--- config.mk ---
export PLATFORM = asap7
export DESIGN_NAME = pipe_ctrl
export DESIGN_NICKNAME = d
export VERILOG_FILES = /design/src/rtl/pipe_ctrl_pkg.sv /design/src/rtl/hazard_detect.sv /design/src/rtl/pipe_ctrl.sv
export SDC_FILE = /design/constraint.sdc
export NUM_CORES = 1
export LEC_CHECK = 0
export BUFFER_PORTS_ARGS = -buffer_cell BUFx3_ASAP7_75t_R
export CELL_PAD_IN_SITES_DETAIL_PLACEMENT = 1
export CELL_PAD_IN_SITES_GLOBAL_PLACEMENT = 1
export CORE_ASPECT_RATIO = 2
export CORE_MARGIN = 1
export CORE_UTILIZATION = 41
export CORNER = BC
export CTS_CLUSTER_SIZE = 40
export DETAILED_ROUTE_END_ITERATION = 10
export MAX_ROUTING_LAYER = M5
export PLACE_DENSITY = 0.9
export SYNTH_ARGS = -nofsm -noshare
export SYNTH_HDL_FRONTEND = slang
export SYNTH_SLANG_ARGS = --single-unit
--- constraint.sdc ---
# times in ps, capacitances in fF
create_clock -name clk_i -period 245 [get_ports clk_i]
set_clock_uncertainty 10 [all_clocks]
set_input_delay 49 -clock clk_i [delete_from_list [all_inputs] [get_ports clk_i]]
set_output_delay 49 -clock clk_i [all_outputs]
set_load 1 [all_outputs]
--- src/rtl/pipe_ctrl_pkg.sv ---
// rtl/pipe_ctrl_pkg.sv - shared types, widths and helpers for the pipeline controller
package pipe_ctrl_pkg;

    typedef enum logic [1:0] {
        ST_IDLE     = 2'd0,
        ST_MEM_WAIT = 2'd1,
        ST_MEM_DONE = 2'd2,
        ST_UNUSED   = 2'd3
    } state_t;

    localparam int REG_AW = 5;
    localparam int CNT_W  = 16;
    localparam int TMO_W  = 8;
    localparam logic [TMO_W-1:0] TIMEOUT_MAX = 8'd255;

    function automatic logic [CNT_W-1:0] sat_inc(input logic [CNT_W-1:0] v);
        return (v == {CNT_W{1'b1}}) ? v : v + 1'b1;
    endfunction

endpackage

--- src/rtl/hazard_detect.sv ---
// rtl/hazard_detect.sv - load-use hazard comparator between ID/EX and IF/ID
module hazard_detect
    import pipe_ctrl_pkg::*;
(
    input  logic              idex_memread_i,
    input  logic [REG_AW-1:0] idex_rt_i,
    input  logic [REG_AW-1:0] ifid_rs_i,
    input  logic [REG_AW-1:0] ifid_rt_i,
    output logic              hazard_o
);

    logic w_rt_nonzero;
    logic w_match;

    // r0 is hardwired to zero, so a load targeting it never creates a dependency
    assign w_rt_nonzero = (idex_rt_i != '0);
    assign w_match      = (idex_rt_i == ifid_rs_i) || (idex_rt_i == ifid_rt_i);
    assign hazard_o     = idex_memread_i && w_rt_nonzero && w_match;

endmodule

--- src/rtl/pipe_ctrl.sv ---
// rtl/pipe_ctrl.sv - memory-stall FSM, hazard/flush priority and stall statistics
module pipe_ctrl
    import pipe_ctrl_pkg::*;
(
    input  logic              clk_i,
    input  logic              rst_i,
    input  logic              IDEX_MemRead_i,
    input  logic [REG_AW-1:0] IDEX_RegRt_i,
    input  logic [REG_AW-1:0] IFID_RegRs_i,
    input  logic [REG_AW-1:0] IFID_RegRt_i,
    input  logic              branch_taken_i,
    input  logic              jump_i,
    input  logic              EXMEM_MemRead_i,
    input  logic              EXMEM_MemWrite_i,
    input  logic              mem_ack_i,
    output logic              mem_req_o,
    output logic              mem_rdata_en_o,
    output logic              stall_all_o,
    output logic              stall_front_o,
    output logic              IDEX_bubble_o,
    output logic              IFID_flush_o,
    output logic              err_o,
    output logic [CNT_W-1:0]  stall_cnt_o,
    output logic [1:0]        state_o
);

    state_t             r_state;
    state_t             w_next;
    state_t             w_state_eff;
    logic [TMO_W-1:0]   r_tmo;
    logic               r_err;
    logic [CNT_W-1:0]   r_stall_cnt;
    logic               w_memop;
    logic               w_hazard;
    logic               w_stall_all;

    assign w_memop = EXMEM_MemRead_i | EXMEM_MemWrite_i;

    // While reset is held the combinational outputs behave as if already in IDLE
    assign w_state_eff = rst_i ? ST_IDLE : r_state;

    hazard_detect u_hazard_detect (
        .idex_memread_i (IDEX_MemRead_i),
        .idex_rt_i      (IDEX_RegRt_i),
        .ifid_rs_i      (IFID_RegRs_i),
        .ifid_rt_i      (IFID_RegRt_i),
        .hazard_o       (w_hazard)
    );

    always_ff @(posedge clk_i) begin
        if (rst_i) begin
            r_state <= ST_IDLE;
        end else begin
            r_state <= w_next;
        end
    end

    always_comb begin
        w_next = ST_IDLE;
        case (r_state)
            ST_IDLE: begin
                if (w_memop) begin
                    w_next = mem_ack_i ? ST_MEM_DONE : ST_MEM_WAIT;
                end
            end
            ST_MEM_WAIT: begin
                w_next = mem_ack_i ? ST_MEM_DONE : ST_MEM_WAIT;
            end
            ST_MEM_DONE: w_next = ST_IDLE;
            default:     w_next = ST_IDLE;
        endcase
    end

    // MEM_DONE deliberately drops the request so the finished access advances exactly once
    always_comb begin
        w_stall_all = 1'b0;
        case (w_state_eff)
            ST_IDLE:     w_stall_all = w_memop;
            ST_MEM_WAIT: w_stall_all = 1'b1;
            default:     w_stall_all = 1'b0;
        endcase
        mem_req_o      = w_stall_all;
        stall_all_o    = w_stall_all;
        mem_rdata_en_o = mem_ack_i & w_stall_all & EXMEM_MemRead_i;
        stall_front_o  = w_hazard & ~w_stall_all;
        IDEX_bubble_o  = w_hazard & ~w_stall_all;
        IFID_flush_o   = (branch_taken_i | jump_i) & ~w_stall_all & ~w_hazard;
    end

    always_ff @(posedge clk_i) begin
        if (rst_i) begin
            r_tmo       <= '0;
            r_err       <= 1'b0;
            r_stall_cnt <= '0;
        end else begin
            if (w_stall_all) begin
                r_stall_cnt <= sat_inc(r_stall_cnt);
            end
            if (r_state == ST_IDLE && w_next == ST_MEM_WAIT) begin
                r_tmo <= '0;
            end else if (r_state == ST_MEM_WAIT && !mem_ack_i) begin
                // Timeout is only reported; the access keeps waiting for its ack
                if (r_tmo == TIMEOUT_MAX) begin
                    r_err <= 1'b1;
                end else begin
                    r_tmo <= r_tmo + 8'd1;
                end
            end
        end
    end

    assign err_o       = r_err;
    assign stall_cnt_o = r_stall_cnt;
    assign state_o     = r_state;

endmodule

--- asap7_excerpts/config.mk ---
# Some lines of asap7/config.mk
# The design's config.mk overrides what is set with ?=.
export DONT_USE_CELLS          = *x1p*_ASAP7* *xp*_ASAP7*
export DONT_USE_CELLS          += SDF* ICG*
export IO_PLACER_H             ?= M4
export IO_PLACER_V             ?= M5
export MIN_ROUTING_LAYER       ?= M2
export MIN_CLK_ROUTING_LAYER   ?= M4
export MAX_ROUTING_LAYER       ?= M7
--- asap7_excerpts/tech.lef ---
# Some lines of asap7/lef/asap7_tech_1x_201209.lef
LAYER M1
  TYPE ROUTING ;
  DIRECTION VERTICAL ;
  PITCH 0.036 ;
  WIDTH 0.018 ;
END M1
LAYER M2
  TYPE ROUTING ;
  DIRECTION HORIZONTAL ;
  WIDTH 0.018 ;
  PITCH 0.045 0.036 ;
END M2
LAYER M3
  TYPE ROUTING ;
  DIRECTION VERTICAL ;
  PITCH 0.036 ;
  WIDTH 0.018 ;
END M3
LAYER M4
  TYPE ROUTING ;
  DIRECTION HORIZONTAL ;
  PITCH 0.048 ;
  WIDTH 0.024 ;
END M4
LAYER M5
  TYPE ROUTING ;
  DIRECTION VERTICAL ;
  PITCH 0.048 ;
  WIDTH 0.024 ;
END M5
LAYER M6
  TYPE ROUTING ;
  DIRECTION HORIZONTAL ;
  PITCH 0.064 ;
  WIDTH 0.032 ;
END M6
LAYER M7
  TYPE ROUTING ;
  DIRECTION VERTICAL ;
  PITCH 0.064 ;
  WIDTH 0.032 ;
  TYPE ROUTING ;
  DIRECTION VERTICAL ;
END M7
# Some lines of asap7/lef/asap7sc7p5t_28_R_1x_220121a.lef
SITE asap7sc7p5t
  CLASS CORE ;
  SIZE 0.054 BY 0.270 ;
END asap7sc7p5t
--- asap7_excerpts/setRC.tcl ---
# Some lines of asap7/setRC.tcl
# kohm/um and fF/um, for estimates until the routed wires are extracted.
set_layer_rc -layer M2 -resistance 4.62311E-02 -capacitance 1.84542E-01
set_layer_rc -layer M3 -resistance 3.63251E-02 -capacitance 1.53955E-01
set_layer_rc -layer M4 -resistance 2.03083E-02 -capacitance 1.89434E-01
set_layer_rc -layer M5 -resistance 1.93005E-02 -capacitance 1.71593E-01
set_layer_rc -layer M6 -resistance 1.18619E-02 -capacitance 1.76146E-01
set_layer_rc -layer M7 -resistance 1.25311E-02 -capacitance 1.47030E-01
set_wire_rc -signal -resistance 3.23151E-02 -capacitance 1.73323E-01
set_wire_rc -clock -resistance 5.13971E-02 -capacitance 1.44549E-01
--- asap7_excerpts/cells.lib ---
/* An excerpt, not the whole library; the values are those that the flow read. It holds, for a
   selection of cell families, the type with the most instances after synthesis of the first run. It
   also covers part of the worst setup path after synthesis of the first run. Delay tables are given
   for some arcs of that path, cut to the rows and columns near its slews and loads. Units and
   nominal conditions, the same in each file, are given once. Everything else is left out. */
/* asap7/lib/NLDM/asap7sc7p5t_INVBUF_RVT_FF_nldm_220122.lib.gz */
library (asap7sc7p5t_INVBUF_RVT_FF_nldm_211120) {
  delay_model : table_lookup;
  capacitive_load_unit (1,ff);
  leakage_power_unit : "1pW";
  time_unit : "1ps";
  voltage_unit : "1V";
  input_threshold_pct_fall : 50;
  input_threshold_pct_rise : 50;
  nom_temperature : 0;
  nom_voltage : 0.77;
  output_threshold_pct_fall : 50;
  output_threshold_pct_rise : 50;
  slew_lower_threshold_pct_fall : 10;
  slew_lower_threshold_pct_rise : 10;
  slew_upper_threshold_pct_fall : 90;
  slew_upper_threshold_pct_rise : 90;
  operating_conditions (PVT_0P77V_0C) {
    process : 1;
    temperature : 0;
    voltage : 0.77;
  }
  cell (INVx1_ASAP7_75t_R) {
    area : 0.04374;
    leakage_power () {
      value : 32.6162;
    }
    pin (Y) {
      direction : output;
      function : "!A";
      max_capacitance : 46.08;
    }
    pin (A) {
      direction : input;
      capacitance : 0.683716;
      rise_capacitance : 0.683678;
      fall_capacitance : 0.683716;
    }
  }
}
/* asap7/lib/NLDM/asap7sc7p5t_OA_RVT_FF_nldm_211120.lib.gz */
library (asap7sc7p5t_OA_RVT_FF_nldm_211120) {
  lu_table_template (delay_template_7x7_x1) {
    variable_1 : input_net_transition;
    variable_2 : total_output_net_capacitance;
  }
  cell (OAI21x1_ASAP7_75t_R) {
    area : 0.11664;
    leakage_power () {
      value : 91.5746;
    }
    pin (Y) {
      direction : output;
      function : "(!A1 * !A2) + (!B)";
      max_capacitance : 46.08;
      timing () {
        related_pin : "A1";
        timing_sense : negative_unate;
        timing_type : combinational;
        cell_rise (delay_template_7x7_x1) {
          index_1 ("20, 40");
          index_2 ("5.76, 11.52");
          values ( \
            "25.3339, 39.8842", \
            "31.831, 46.4458" \
          );
        }
      }
    }
    pin (A1) {
      direction : input;
      capacitance : 1.23921;
      rise_capacitance : 1.23921;
      fall_capacitance : 1.22492;
    }
    pin (A2) {
      direction : input;
      capacitance : 1.07892;
      rise_capacitance : 1.07761;
      fall_capacitance : 1.07892;
    }
    pin (B) {
      direction : input;
      capacitance : 1.37889;
      rise_capacitance : 1.37827;
      fall_capacitance : 1.37889;
    }
  }
}
/* asap7/lib/NLDM/asap7sc7p5t_SIMPLE_RVT_FF_nldm_211120.lib.gz */
library (asap7sc7p5t_SIMPLE_RVT_FF_nldm_250407) {
  lu_table_template (delay_template_7x7) {
    variable_1 : input_net_transition;
    variable_2 : total_output_net_capacitance;
  }
  cell (AND3x2_ASAP7_75t_R) {
    area : 0.10206;
    pin (Y) {
      direction : output;
      function : "(A * B * C)";
      max_capacitance : 92.16;
      timing () {
        related_pin : "B";
        timing_sense : positive_unate;
        timing_type : combinational;
        cell_rise (delay_template_7x7) {
          index_1 ("5, 10");
          index_2 ("1.44, 2.88");
          values ( \
            "20.4906, 23.4198", \
            "21.4611, 24.3906" \
          );
        }
      }
    }
    pin (A) {
      direction : input;
      capacitance : 0.654126;
      rise_capacitance : 0.653265;
      fall_capacitance : 0.654126;
    }
    pin (B) {
      direction : input;
      capacitance : 0.612335;
      rise_capacitance : 0.612335;
      fall_capacitance : 0.60135;
    }
    pin (C) {
      direction : input;
      capacitance : 0.645518;
      rise_capacitance : 0.645518;
      fall_capacitance : 0.633676;
    }
  }
  cell (OR3x1_ASAP7_75t_R) {
    area : 0.08748;
    cell_leakage_power : 72.8067;
    leakage_power () {
      value : 72.8067;
    }
    pin (Y) {
      direction : output;
      function : "(A) + (B) + (C)";
      max_capacitance : 46.08;
    }
    pin (A) {
      direction : input;
      capacitance : 0.653695;
      rise_capacitance : 0.653695;
      fall_capacitance : 0.652467;
    }
    pin (B) {
      direction : input;
      capacitance : 0.613187;
      rise_capacitance : 0.60146;
      fall_capacitance : 0.613187;
    }
    pin (C) {
      direction : input;
      capacitance : 0.646268;
      rise_capacitance : 0.633163;
      fall_capacitance : 0.646268;
    }
  }
  cell (OR3x2_ASAP7_75t_R) {
    area : 0.10206;
    pin (Y) {
      direction : output;
      function : "(A) + (B) + (C)";
      max_capacitance : 92.16;
      timing () {
        related_pin : "C";
        timing_sense : positive_unate;
        timing_type : combinational;
        cell_rise (delay_template_7x7) {
          index_1 ("40, 80, 160");
          index_2 ("1.44, 2.88, 5.76");
          values ( \
            "20.5138, 22.815, 26.9135", \
            "25.2452, 27.6359, 31.7748", \
            "30.8056, 33.498, 37.6854" \
          );
        }
      }
    }
    pin (A) {
      direction : input;
      capacitance : 0.654571;
      rise_capacitance : 0.654571;
      fall_capacitance : 0.653536;
    }
    pin (B) {
      direction : input;
      capacitance : 0.613134;
      rise_capacitance : 0.601292;
      fall_capacitance : 0.613134;
    }
    pin (C) {
      direction : input;
      capacitance : 0.643408;
      rise_capacitance : 0.630368;
      fall_capacitance : 0.643408;
    }
  }
  cell (XOR2x2_ASAP7_75t_R) {
    area : 0.16038;
    cell_leakage_power : 157.72;
    leakage_power () {
      value : 157.72;
    }
    pin (Y) {
      direction : output;
      function : "(A * !B) + (!A * B)";
      max_capacitance : 92.16;
    }
    pin (A) {
      direction : input;
      capacitance : 0.995826;
      rise_capacitance : 0.918719;
      fall_capacitance : 0.995826;
    }
    pin (B) {
      direction : input;
      capacitance : 1.08174;
      rise_capacitance : 1.08174;
      fall_capacitance : 1.0752;
    }
  }
}
/* asap7/lib/NLDM/asap7sc7p5t_SEQ_RVT_FF_nldm_220123.lib */
library (asap7sc7p5t_SEQ_RVT_FF_nldm_220123) {
  lu_table_template (delay_template_7x7) {
    variable_1 : input_net_transition;
    variable_2 : total_output_net_capacitance;
  }
  cell (DFFHQNx1_ASAP7_75t_R) {
    area : 0.2916;
    leakage_power () {
      value : 150.698;
    }
    pin (QN) {
      direction : output;
      function : "IQN";
      max_capacitance : 46.08;
      timing () {
        related_pin : "CLK";
        timing_sense : non_unate;
        timing_type : rising_edge;
        cell_fall (delay_template_7x7) {
          index_1 ("5, 10, 20");
          index_2 ("0.72, 1.44, 2.88");
          values ( \
            "32.221, 35.789, 41.5655", \
            "33.746, 37.3171, 43.095", \
            "36.461, 40.0331, 45.8049" \
          );
        }
      }
    }
    pin (CLK) {
      direction : input;
      capacitance : 0.52201;
      rise_capacitance : 0.517449;
      fall_capacitance : 0.52201;
    }
    pin (D) {
      direction : input;
      capacitance : 0.62135;
      rise_capacitance : 0.62135;
      fall_capacitance : 0.619256;
    }
    ff (IQN,IQNN) {
      clocked_on : "CLK";
      next_state : "!D";
    }
  }
}
---- After elaboration in Yosys (flattened, before gate mapping) ----
Index checks and enable logic that the tools add are counted.
word-level totals
  output and inout port bits .............. 25
  flip-flop bits (word level) ............. 27
  memories kept ........................... 0
  input port bits ......................... 23
  memory bits (writable) .................. 0
  latch bits .............................. 0
  bits in read-only memories .............. 0
  word-level logic and storage cells ...... 43
operators by class
  order comparisons ....................... 0
  mux-type cells .......................... 5
  reductions and logical operators ........ 13
  bitwise logic cells ..................... 12
  equality and inequality tests ........... 7
  $add $sub $neg .......................... 2
  divide/modulo/power cells ............... 0
  shifts and indexed selects .............. 0
  multiply operators ...................... 0
operators by type and width
  kind                                                                   number
  16-bit by 1-bit adder with 16-bit output, second input constant        1
  16-bit equality test, second input constant                            1
  5-bit equality test                                                    2
  8-bit by 1-bit adder with 8-bit output, second input constant          1
  8-bit equality test, second input constant                             1
  2-bit by 1-bit equality test with 1-bit output, second input constant  3
  2-bit two-way mux                                                      3
  1-bit AND                                                              5
  1-bit inverter                                                         5
  5-bit nonzero test                                                     1
  1-bit logical AND                                                      4
  2-bit logical NOT                                                      2
  2-bit case mux with 2 select lines                                     1
  2-bit AND reduction                                                    2
  3-bit AND reduction                                                    1
  1-bit bitwise OR                                                       2
  1-bit case mux with 2 select lines                                     1
  2-bit OR reduction                                                     1
  1-bit logical NOT                                                      1
  1-bit logical OR                                                       1

---- Depth between registers and ports, before layout ----
Gate-level depths: netlist of the first run.
  depth after elaboration ................. 7
  gate-level depth with buffers ........... 8
  mapped depth without buffers ............ 6

---- Cells and area by module ----
Synthesis of the first run repeated with hierarchy kept, for this count alone.
unflattened totals
  cells, all modules ...................... 176
  area, all modules ....................... 22.672 sq um
modules (own cells, without submodules)
  module         instances  cells an instance  sequential area each (sq um)  area each (sq um)
  pipe_ctrl      1          162                7.873                         20.543
  hazard_detect  1          14                 0.000                         2.129

---- Worst setup path before layout of the first run ----
OpenSTA, ideal clock, no wires.
  path type ............................... register to register
  start ................................... register r_stall_cnt[0] (netlist: stall_cnt_o[0])
  end ..................................... register r_stall_cnt[4] (netlist: stall_cnt_o[4])
  setup time .............................. 15.2 ps
  stages on the path, launching flop included .. 7
  data arrival time ....................... 205.9 ps
  buffers on the path ..................... 1
  slack ................................... 13.8 ps
  clock period less this slack ............ 231.2 ps
  data required time ...................... 219.8 ps
  cells stage by stage .................... DFFHQNx1 BUFx6f OR4x1 OR5x2 OAI21x1 OR3x2 AND3x2
between the ends
  word-level cells in the longest chain between the ends .. 3
  elaborated cells on any way between the ends .. 4
  those cells by class .................... add/sub (1); eq/ne (1); bitwise (1); reduce/logical (1)
RTL lines
  what                                                                                              line             source
  from (decl)                                                                                       pipe_ctrl.sv:32  logic [CNT_W-1:0] r_stall_cnt;
  from (signal assigned)                                                                            pipe_ctrl.sv:97  r_stall_cnt <= sat_inc(r_stall_cnt);
  parallel branches: the longest is 3 deep, another holds 16-bit by 1-bit adder with 16-bit output  n/a
Parallel ways; which one is timed is not known.
A chain may end at the register's enable or synchronous reset.

---- Final worst setup path of the first run ----
  start ................................... input IDEX_RegRt_i[4]
  end ..................................... output IFID_flush_o
between the ends
  word-level cells in the longest chain between the ends .. 5
  elaborated cells on any way between the ends .. 8
  those cells by class .................... eq/ne (2); bitwise (2); reduce/logical (4)
RTL lines
  what                                                              line                                      source
  from (decl)                                                       pipe_ctrl.sv:8                            input logic [REG_AW-1:0] IDEX_RegRt_i,
  5-bit equality test / 5-bit nonzero test (equally long branches)  hazard_detect.sv:17, hazard_detect.sv:16
  1-bit logical OR / 1-bit logical AND (equally long branches)      hazard_detect.sv:17, hazard_detect.sv:18
  1-bit logical AND (*)                                             hazard_detect.sv:18                       assign hazard_o = idex_memread_i && w_rt_nonzero && w_match;
  1-bit inverter (*)                                                pipe_ctrl.sv:87                           IFID_flush_o = (branch_taken_i | jump_i) & ~w_stall_all & ~w_hazard;
  1-bit AND (*)                                                     pipe_ctrl.sv:87
  to (decl)                                                         pipe_ctrl.sv:21                           output logic IFID_flush_o,
Every way passes the cells marked *; elsewhere a longest branch is shown, timed or not.

---- The excerpt's cells in the synthesized netlist of the first run ----
cells by type
  cell type         number  area of all instances (sq um)
  DFFHQNx1          27      7.873
  INVx1             22      0.962
  OAI21x1           12      1.400
  OR3x1             11      0.962
  XOR2x2            10      1.604
  AND3x2            3       0.306
  OR3x2             1       0.102
  other types (22)  83      8.704
  total             169     21.914

---- Cell delays on the worst setup path before layout of the first run ----
OpenSTA, ideal clock, no wires.
start of the path
  path type ............................... register to register
  launch clock arrival .................... 0.0 ps
arcs
  cell type  arc        edge in and out  input transition (ps)  fanout  load capacitance (fF)  cell delay (ps)  output arrival (ps)
  DFFHQNx1   CLK -> QN  rise -> fall     0.0                    1       1.33                   33.7             33.7
  BUFx6f     A -> Y     fall -> fall     16.7                   7       6.25                   17.3             51.0
  OR4x1      A -> Y     fall -> fall     9.0                    5       3.58                   32.0             83.0
  OR5x2      E -> Y     fall -> fall     24.3                   4       3.85                   47.1             130.1
  OAI21x1    A1 -> Y    fall -> rise     20.6                   10      8.82                   33.2             163.4
  OR3x2      C -> Y     rise -> rise     56.7                   2       1.70                   22.9             186.3
  AND3x2     B -> Y     rise -> rise     9.3                    1       0.62                   19.7             205.9
end of the path
  data arrival time ....................... 205.9 ps
  data required time ...................... 219.8 ps
  slack ................................... 13.8 ps

==> metrics.cfg, run 1 <==
[synthesis]
syn_area_per_cell_um2 = 0.130
synth_warnings = 1
synth.net_count = 192
syn_inst = 169
yosys.cell_types.count = 29
ys_seq_area_frac = 0.359
synth.ff_latch_count = 27
synth_area_um2 = 21.9

[detailed_routing]
vias_per_cell = 5.59
remaining_drc_errors = 0
detail-route-antenna-nets = 0
drt_iter0_drc = 37
routed_wl_um = 466
wl_m2_um = 137
wl_m4_um = 18
m3_length_um = 267
vias = 1643
wl_per_cell_um = 1.59
dr.pass1.iters = 2

[global_route]
overflow = 0
grt_max_degree = 17
grt_pass1_wl_um = 783
grt_use_total = 0.0903
grt_pass1_vias = 1773

[power]
netSwitchingFraction = 0.226
power_density_nw_per_um2 = 12300
p_sw_w = 0.0000801
power.share.sequential = 0.482
combPwrFrac = 0.164
p_leak_nw = 18.6
intPower_w = 0.000274
power_frac_clock = 0.354
ir_drop_mv = 7.36

[critical_path]
path_common_cell = BUFx3
start_kind = input port
max_stage_delay_ps = 32
slowest_stage = OR5x1
path_max_fanout = 3
end_kind = output pin
worstPathRequired_ps = 186
crit_type = input port to output pin
crit_chain = BUFx3 -> XOR2x2 -> OR5x1 -> AO21x1 -> OA211x2 -> BUFx3
worstPathArrival_ps = 173

[clocking]
clkSlewWorstSetupHoldPaths_ps = 35
numCtsBuffers = 3
clk_latency_ps = 39
ctsHtreeMaxLevel = 1
clockBufferDepth = 2
cts_hold_buffers = 0
tritoncts = built
cts.sinks = 27
cts_root_buffer = BUFx2

[sta]
rsz0062_at_grt = false
setup_viol = 0
fmax_mhz = 4310
hold_viol_final = 0
fin_setup_tns_ps = 0
final.setup.worst_slack_ps = 13.0
finalCriticalPeriod_ps = 232
slew_viol_final = 0
max_slew_margin = 0.796
min_period_over_period = 0.947
tightestPinTransition_ps = 65.3

[job]
cap_violations = 0

[floorplan]
chipHeight_um = 12.3
core-area_um2 = 51.2
die-area_um2 = 88.5
row_count = 37
die_w_um = 7.17
initial_core_util = 0.428
io-pin-count = 48

[finish]
drive_above_1_share = 0.459
mostFrequentLayoutCells = BUFx3, DFFHQNx1, INVx1
n_fill_cell = 389
final_common_cell = BUFx3
fin_nets = 244
antennaDiodeCount = 0
area_growth_pct = 31.5

[place]
place_ws_ps = 13.1
io_buffers = 47
dpl.hpwl_um = 395
gp_congestion = 0.574

[outcome]
status = complete, no violations

[hold_path]
hold_path.class = input port to register

[what timing repair did]
| action | in CTS | in global routing |
|---|---|---|
| resized for setup | 0 | 1 |
| gates cloned | 0 | 0 |
| setup buffers | 2 | 0 |
| setup endpoints to repair | 3 | 3 |
[power groups by stage]
stage / clock network [W] / logic [W] / registers (W)
final: 0.000125 / 0.0000581 / 0.000171
after global routing: 0.000131 / 0.0000607 / 0.000171
after CTS: 0.000126 / 0.0000585 / 0.000171
after detailed placement: 0 / 0.0000567 / 0.000177
after global placement: 0 / 0.0000560 / 0.000177
after floorplan: 0 / 0.0000338 / 0.000178
[layer usage]
layer | GRT usage | part of all wire | vias to the layer above
M1 | - | - | 679
M2 | 0.114 | 0.29 | 859
M3 | 0.164 | 0.57 | 65
M4 | 0.0120 | 0.039 | 40
M5 | 0.0419 | 0.092 | 0
M6 | - | 0 | 0
M7 | - | 0 | -
[logic make-up (layout without fill, tap and decap cells)]
| logic type | Yosys count | after routing | synth area share |
|---|---|---|---|
| buffers and inverters | 30 | 81 | 0.0765 |
| flip-flops | 27 | 27 | 0.359 |
| AO/OA/AOI/OAI | 30 | 30 | 0.163 |
| XOR/XNOR | 13 | 13 | 0.0958 |
| AND/OR/NAND/NOR | 69 | 69 | 0.305 |
[cell usage after synthesis]
library cell  instances  area [µm²]
OR4x1                 8       0.816
INVx1                22       0.962
OA21x2                3       0.306
NOR2x1                8       0.700
BUFx2                 5       0.365
AOI21x1               3       0.350
OR2x2                 6       0.525
NOR3x1                3       0.481
AO21x1                2       0.175
OR3x1                11       0.962
DFFHQNx1             27        7.87
NAND2x1               8       0.700
XOR2x2               10        1.60
XNOR2x1               1       0.175
AND2x2                4       0.350
OR3x4                 1       0.131
AOI211x1              1       0.175
OR5x2                 1       0.131
INVx2                 1      0.0583
AND3x1                9       0.787
AO211x2               1       0.233
OAI21x1              12        1.40
OR5x1                 5       0.583
AND3x2                3       0.306
OR3x2                 1       0.102
BUFx6f                2       0.292
XNOR2x2               2       0.321
OA211x2               8       0.933
OR2x4                 1       0.117
[critical path, delay by kind of cell]
family | cells | cell delay (ps)
xor gates and xnor gates | 1 | 19
buffers and inverters | 2 | 25
and+or+nand+nor | 1 | 32
AOI/OAI and AO/OA | 2 | 46
[cell type report]
cell class / instances / area (µm²) / share of cell area
Timing Repair Buffer: 54 / 4.72 / 0.164
Clock buffer: 4 / 0.656 / 0.0228
Sequential cell: 27 / 7.87 / 0.273
Inverter: 23 / 1.02 / 0.0354
Multi-Input combinational cell: 112 / 12.4 / 0.430
Tap cell: 74 / 2.16 / 0.0749
[stage by stage]
stage / util / total power (W) / std cells / hold slack, ps / area (µm²)
after CTS: 0.562 / 0.000355 / 294 / 7.49 / 28.8
after global placement: 0.546 / 0.000233 / 288 / 31.8 / 28.0
after global routing: 0.562 / 0.000363 / 294 / 7.06 / 28.8
final: 0.562 / 0.000354 / 294 / 7.39 / 28.8
after detailed placement: 0.546 / 0.000234 / 288 / 31.7 / 28.0
after floorplan: - / 0.000212 / 169 / 29.1 / 21.9
[final timing paths]
path	to	startpoint	cells after the start	slack, ps
hold reg to reg	stall_cnt_o[5]$_SDFFE_PP0P_	stall_cnt_o[5]$_SDFFE_PP0P_	1	33
hold / removal	stall_cnt_o[7]$_SDFFE_PP0P_	rst_i	2	7
setup / recovery	IFID_flush_o	IDEX_RegRt_i[4]	6	13
setup reg to reg	stall_cnt_o[13]$_SDFFE_PP0P_	stall_cnt_o[2]$_SDFFE_PP0P_	5	14
[sequential cells by signal, indices dropped and copies added, names as in the netlist]
name	cells
stall_cnt_o	16
r_tmo	8
state_o	2
err_o	1
No activity file was read; power rests on OpenSTA's default activity.
==> run 2, diff against run 1 <==
Settings changed: CORE_ASPECT_RATIO 2 to 0.8.
==> metrics.cfg, run 2 (same netlist as run 1, synthesis figures left out) <==
[outcome]
status = complete, no violations  ; unchanged

[sta]
rsz0062_at_grt = false  ; unchanged
fmax_mhz = 4310  ; about the same
slew_viol_final = 0  ; unchanged
hold_viol_final = 0  ; unchanged
finalCriticalPeriod_ps = 232  ; about the same
min_period_over_period = 0.946  ; was 0.947
tightestPinTransition_ps = 64.5  ; was 65.3 ps
max_slew_margin = 0.798  ; was 0.796
fin_setup_tns_ps = 0  ; unchanged
setup_viol = 0  ; unchanged

[clocking]
cts_root_buffer = BUFx2  ; unchanged
clk_latency_ps = 39  ; about the same
tritoncts = built  ; unchanged
ctsHtreeMaxLevel = 1  ; unchanged
cts.sinks = 27  ; unchanged
cts_hold_buffers = 0  ; unchanged
clkSlewWorstSetupHoldPaths_ps = 32  ; was 35 ps
clockBufferDepth = 2  ; unchanged
numCtsBuffers = 3  ; unchanged

[finish]
n_fill_cell = 372  ; was 389
final_common_cell = BUFx3  ; unchanged
drive_above_1_share = 0.459  ; unchanged
multi_input_area_um2 = 12.4  ; unchanged
fin_nets = 244  ; unchanged
final-seq-area_um2 = 7.87  ; unchanged
fin_util = 0.552  ; was 0.562
area_growth_pct = 26.8  ; was 31.5%
antennaDiodeCount = 0  ; unchanged
largest_reg_flops = 16  ; unchanged
mostFrequentLayoutCells = BUFx3, DFFHQNx1, INVx1  ; unchanged
stdcell_count = 266  ; was 294

[detailed_routing]
wl_per_cell_um = 1.65  ; was 1.59 µm
m3_length_um = 201  ; was 267 µm
wl_m2_um = 168  ; was 137 µm
remaining_drc_errors = 0  ; unchanged
wl_m4_um = 51  ; was 18 µm
drt_iter0_drc = 30  ; was 37
detail-route-antenna-nets = 0  ; unchanged
vias = 1613  ; was 1643
dr.pass1.iters = 3  ; was 2
routed_wl_um = 439  ; was 466 µm
vias_per_cell = 6.06  ; was 5.59

[critical_path]
path_max_fanout = 3  ; unchanged
path_common_cell = BUFx3  ; unchanged
end_kind = output pin  ; unchanged
crit_buf_inv = 2  ; unchanged
timing.critical_path.from = IDEX_RegRt_i[1]  ; was IDEX_RegRt_i[4]
crit_type = input port to output pin  ; unchanged
crit-reg2reg-launch = stall_cnt_o[3]$_SDFFE_PP0P_  ; was stall_cnt_o[2]$_SDFFE_PP0P_
max_stage_delay_ps = 32  ; about the same
worst_path_dominant_cell_family = compound AO/OA/AOI/OAI gates  ; unchanged
worstPathArrival_ps = 173  ; about the same
start_kind = input port  ; unchanged
worstPathRequired_ps = 186  ; about the same
crit_chain = BUFx3 -> XOR2x2 -> OR5x1 -> AO21x1 -> OA211x2 -> BUFx3  ; unchanged
slowest_stage = OR5x1  ; unchanged

[floorplan]
die-area_um2 = 86.9  ; was 88.5 µm²
row_count = 23  ; was 37
core-area_um2 = 50.3  ; was 51.2 µm²
io-pin-count = 48  ; unchanged
die_w_um = 10.2  ; was 7.17 µm
chipHeight_um = 8.54  ; was 12.3 µm
initial_core_util = 0.436  ; was 0.428

[job]
cap_violations = 0  ; unchanged

[place]
gp_congestion = 0.587  ; was 0.574
dpl.hpwl_um = 366  ; was 395 µm
post-place-cells = 260  ; was 288
io_buffers = 47  ; unchanged

[power]
power_density_nw_per_um2 = 11700  ; was 12300 nW/µm²
ir_drop_mv = 3.85  ; was 7.36 mV
p_leak_nw = 18.4  ; was 18.6 nW
p_total_w = 0.000324  ; was 0.000354 W

[global_route]
grt_max_degree = 16  ; was 17
overflow = 0  ; unchanged
grt_pass1_vias = 1687  ; was 1773
grt_use_total = 0.0888  ; was 0.0903
grt_pass1_wl_um = 741  ; was 783 µm

[hold_path]
worstHoldStart = rst_i  ; unchanged
hold_path.class = input port to register  ; unchanged

## run 2: cell count changes in the layout (fill, tap and decap cells not counted)
cell	previous run	this run
BUFx12	0	1
BUFx24	1	0
## run 2: power by group
group	internal [W]	switching, W	total (W)
registers	0.000169	0.00000176	0.000170
logic	0.0000336	0.0000243	0.0000579
clock network	0.0000447	0.0000515	0.0000961
## run 2: area by class of cell
class | instances | share of cell area
Multi-Input combinational cell | 112 | 0.445
Timing Repair Buffer | 54 | 0.170
Tap cell | 46 | 0.0483
Inverter | 23 | 0.0367
Clock buffer | 4 | 0.0163
Sequential cell | 27 | 0.283
## run 2: repair_timing
action | 4_1_cts | 5_1_grt
endpoints found under the setup margin | 3 | 2
gates cloned | 0 | 0
setup buffers | 2 | 0
hold endpoints to repair | 0 | 0
gates resized for setup | 0 | 1
## run 2: path summary, 6_finish.rpt
kind	endpoint	slack [ps]	depth (start not counted)
worst max-delay path	IFID_flush_o	13	6
worst min-delay path	stall_cnt_o[7]$_SDFFE_PP0P_	10	2
worst max register to register	stall_cnt_o[13]$_SDFFE_PP0P_	15	5
worst min register to register	stall_cnt_o[5]$_SDFFE_PP0P_	34	1
## run 2: per-stage QoR
stage,area [µm²],hold WS [ps],setup slack [ps]
after floorplan,21.9,29.1,13.8
after global placement,27.1,31.1,14.9
after detailed placement,27.1,32.8,12.7
after CTS,27.8,9.39,8.29
after global routing,27.8,9.92,9.16
final,27.8,9.95,13.2
## run 2: layer usage
metal / GRT usage / part of all wire
M5: 0.0191 / 0.039
M6: - / 0
M4: 0.0383 / 0.12
M7: - / 0
M3: 0.134 / 0.46
M2: 0.142 / 0.38
==> run 3, diff against run 2 <==
Settings changed: ABC_AREA set to 1, CORE_UTILIZATION 41 to 42.
==> metrics.cfg, run 3 <==
[clocking]
clkSlewWorstSetupHoldPaths_ps = 39  ; was 32 ps
cts.sinks = 27  ; unchanged
tritoncts = built  ; unchanged
clockBufferDepth = 2  ; unchanged
cts_root_buffer = BUFx2  ; unchanged
cts_hold_buffers = 0  ; unchanged
clk_latency_ps = 41  ; was 39 ps
ctsHtreeMaxLevel = 1  ; unchanged
numCtsBuffers = 3  ; unchanged

[sta]
finalCriticalPeriod_ps = 233  ; was 232 ps
hold_viol_final = 0  ; unchanged
max_slew_margin = 0.801  ; was 0.798
min_period_over_period = 0.953  ; was 0.946
fmax_mhz = 4280  ; was 4310 MHz
setup_viol = 0  ; unchanged
fin_setup_tns_ps = 0  ; unchanged
slew_viol_final = 0  ; unchanged
tightestPinTransition_ps = 63.7  ; was 64.5 ps
rsz0062_at_grt = false  ; unchanged

[critical_path]
start_kind = register  ; was input port
worstPathArrival_ps = 175  ; was 173 ps
end_kind = output pin  ; unchanged
timing.critical_path.from = state_o[0]$_SDFF_PP0_  ; was IDEX_RegRt_i[1]
worstPathRequired_ps = 186  ; about the same
max_stage_delay_ps = 50  ; was 32 ps
slowest_stage = DFFHQNx1  ; was OR5x1
crit_type = register to output pin  ; was input port to output pin
crit-reg2reg-launch = stall_cnt_o[0]$_SDFFE_PP0P_  ; was stall_cnt_o[3]$_SDFFE_PP0P_
path_max_fanout = 4  ; was 3
path_common_cell = BUFx3  ; unchanged
crit_chain = INVx3 -> NAND2x2 -> AOI21x1 -> BUFx3 -> AND3x1 -> BUFx3  ; was BUFx3 -> XOR2x2 -> OR5x1 -> AO21x1 -> OA211x2 -> BUFx3

[place]
post-place-cells = 322  ; was 260
dpl.hpwl_um = 463  ; was 366 µm
gp_congestion = 0.595  ; was 0.587
io_buffers = 47  ; unchanged
placed_area_um2 = 32.5  ; was 27.1 µm²

[detailed_routing]
vias_per_cell = 5.77  ; was 6.06
vias = 1891  ; was 1613
detail-route-antenna-nets = 0  ; unchanged
wl_per_cell_um = 1.63  ; was 1.65 µm
dr.pass1.iters = 3  ; unchanged
remaining_drc_errors = 0  ; unchanged
drt_iter0_drc = 18  ; was 30
routed_wl_um = 533  ; was 439 µm

[power]
power_frac_clock = 0.342  ; was 0.296
netSwitchingFraction = 0.257  ; was 0.239
power_density_nw_per_um2 = 11200  ; was 11700 nW/µm²
combPwrFrac = 0.197  ; was 0.178
intPower_w = 0.000278  ; was 0.000247 W
power.share.sequential = 0.461  ; was 0.525
p_sw_w = 0.0000960  ; was 0.0000775 W
ir_drop_mv = 3.58  ; was 3.85 mV
p_leak_nw = 21.3  ; was 18.4 nW
p_total_w = 0.000374  ; was 0.000324 W

[finish]
fin_nets = 300  ; was 244
stdcell_count = 328  ; was 266
design_area_um2 = 33.3  ; was 27.8 µm²
largest_reg_flops = 16  ; unchanged
drive_above_1_share = 0.348  ; was 0.459
final_common_cell = BUFx3  ; unchanged
mostFrequentLayoutCells = BUFx3, NOR2x1, INVx1  ; was BUFx3, DFFHQNx1, INVx1
area_growth_pct = 23.3  ; was 26.8%
antennaDiodeCount = 0  ; unchanged

[synthesis]
syn_inst = 223  ; was 169
synth_top_cells_by_area = DFFHQNx1, NOR2x1, NAND2x1, AOI21x1, XOR2x2  ; was DFFHQNx1, XOR2x2, OAI21x1, INVx1, OR3x1
synth_warnings = 1  ; unchanged
synthFlopType = DFFHQNx1  ; unchanged
synth.ff_latch_count = 27  ; unchanged
ys_seq_area_frac = 0.291  ; was 0.359
synth.net_count = 246  ; was 192
yosys.cell_types.count = 28  ; was 29
async_flop_share = 0  ; unchanged
synth_top_cell_area_share = 0.291  ; was 0.359
post-synth-top-count-cell = NOR2x1  ; was DFFHQNx1
synth_area_um2 = 27.0  ; was 21.9 µm²
yosys.area.top_type = DFFHQNx1  ; unchanged
syn_area_per_cell_um2 = 0.121  ; was 0.130 µm²
synth_commonest_cells = NOR2x1, INVx1, NAND2x1, DFFHQNx1, AOI21x1  ; was DFFHQNx1, INVx1, OAI21x1, OR3x1, XOR2x2

[floorplan]
die-area_um2 = 101  ; was 86.9 µm²
core-area_um2 = 62.5  ; was 50.3 µm²
chipHeight_um = 9.17  ; was 8.54 µm
io-pin-count = 48  ; unchanged
row_count = 26  ; was 23
initial_core_util = 0.432  ; was 0.436
die_w_um = 11.0  ; was 10.2 µm

[global_route]
grt_max_degree = 17  ; was 16
grt_use_total = 0.0869  ; was 0.0888
grt_pass1_vias = 1877  ; was 1687
overflow = 0  ; unchanged
grt_pass1_wl_um = 871  ; was 741 µm

[job]
cap_violations = 0  ; unchanged

[hold_path]
worstHoldStart = rst_i  ; unchanged
hold_path.class = input port to register  ; unchanged

[outcome]
status = complete, no violations  ; unchanged

run 3: cell count changes after synthesis, moves of 8 or more:
cell | before | now
AOI21x1 | 3 | 21
NOR2x1 | 8 | 39
NAND2x1 | 8 | 29
OA211x2 | 8 | 0
INVx1 | 22 | 34
OR3x1 | 11 | 0
OR4x1 | 8 | 0
run 3: through the flow:
stage | hold slack (ps) | setup slack (ps) | utilization
6_report | 5.31 | 11.5 | 0.532
3_3_place_gp | 26.7 | 29.6 | 0.519
2_1_floorplan | 25.2 | 40.8 | -
5_1_grt | 2.93 | 4.17 | 0.532
3_5_place_dp | 27.1 | 26.0 | 0.519
4_1_cts | 5.23 | 1.07 | 0.529
run 3: power groups by stage:
stage / clock [W] / combinational, W / sequential (W)
final: 0.000128 / 0.0000737 / 0.000173
after detailed placement: 0 / 0.0000727 / 0.000179
after floorplan: 0 / 0.0000502 / 0.000179
after global placement: 0 / 0.0000719 / 0.000179
after CTS: 0.000129 / 0.0000729 / 0.000173
after global routing: 0.000134 / 0.0000769 / 0.000173
run 3: final timing paths:
kind / end / slack (ps) / cells after the start
min reg2reg: err_o$_SDFFE_PP0P_ / 29 / 1
min: stall_cnt_o[15]$_SDFFE_PP0P_ / 5 / 2
max reg2reg: stall_cnt_o[9]$_SDFFE_PP0P_ / 26 / 7
max: mem_rdata_en_o / 12 / 6
run 3: repair_timing:
| action | 4_1_cts | 5_1_grt |
|---|---|---|
| resized for setup | 0 | 1 |
| setup buffers | 0 | 2 |
| setup endpoints to repair | 0 | 3 |
run 3: cell families after synthesis:
group                     share of synthesized area
and+or+nand+nor                               0.331
buffers and inverters                        0.0907
AOI/OAI and AO/OA                             0.180
DFF                                           0.291
xor gates and xnor gates                      0.107
run 3: worst max-delay path: cells and delay by family (launching register included):
kind / cells / cell delay, ps
DFF: 1 / 50
and+or+nand+nor: 2 / 24
AOI/OAI and AO/OA: 1 / 16
buffers and inverters: 3 / 45
run 3: metal layers:
| metal | wire [µm] | part of all wire | track usage | up-vias |
|---|---|---|---|---|
| M5 | 7 | 0.013 | 0.0112 | 0 |
| M4 | 67 | 0.13 | 0.0434 | 18 |
| M6 | 0 | 0 | - | 0 |
| M1 | - | - | - | 797 |
| M7 | 0 | 0 | - | - |
| M3 | 241 | 0.45 | 0.125 | 100 |
| M2 | 216 | 0.41 | 0.147 | 976 |
run 3: area by class of cell:
| cell class | count | area, µm² |
|---|---|---|
| fill | 463 | 29.2 |
| multi-input combinational | 153 | 16.7 |
| timing repair buffer | 54 | 4.72 |
| sequential | 27 | 7.89 |
| tap | 52 | 1.52 |
| inverter | 38 | 1.82 |
| clock buffer | 4 | 0.656 |
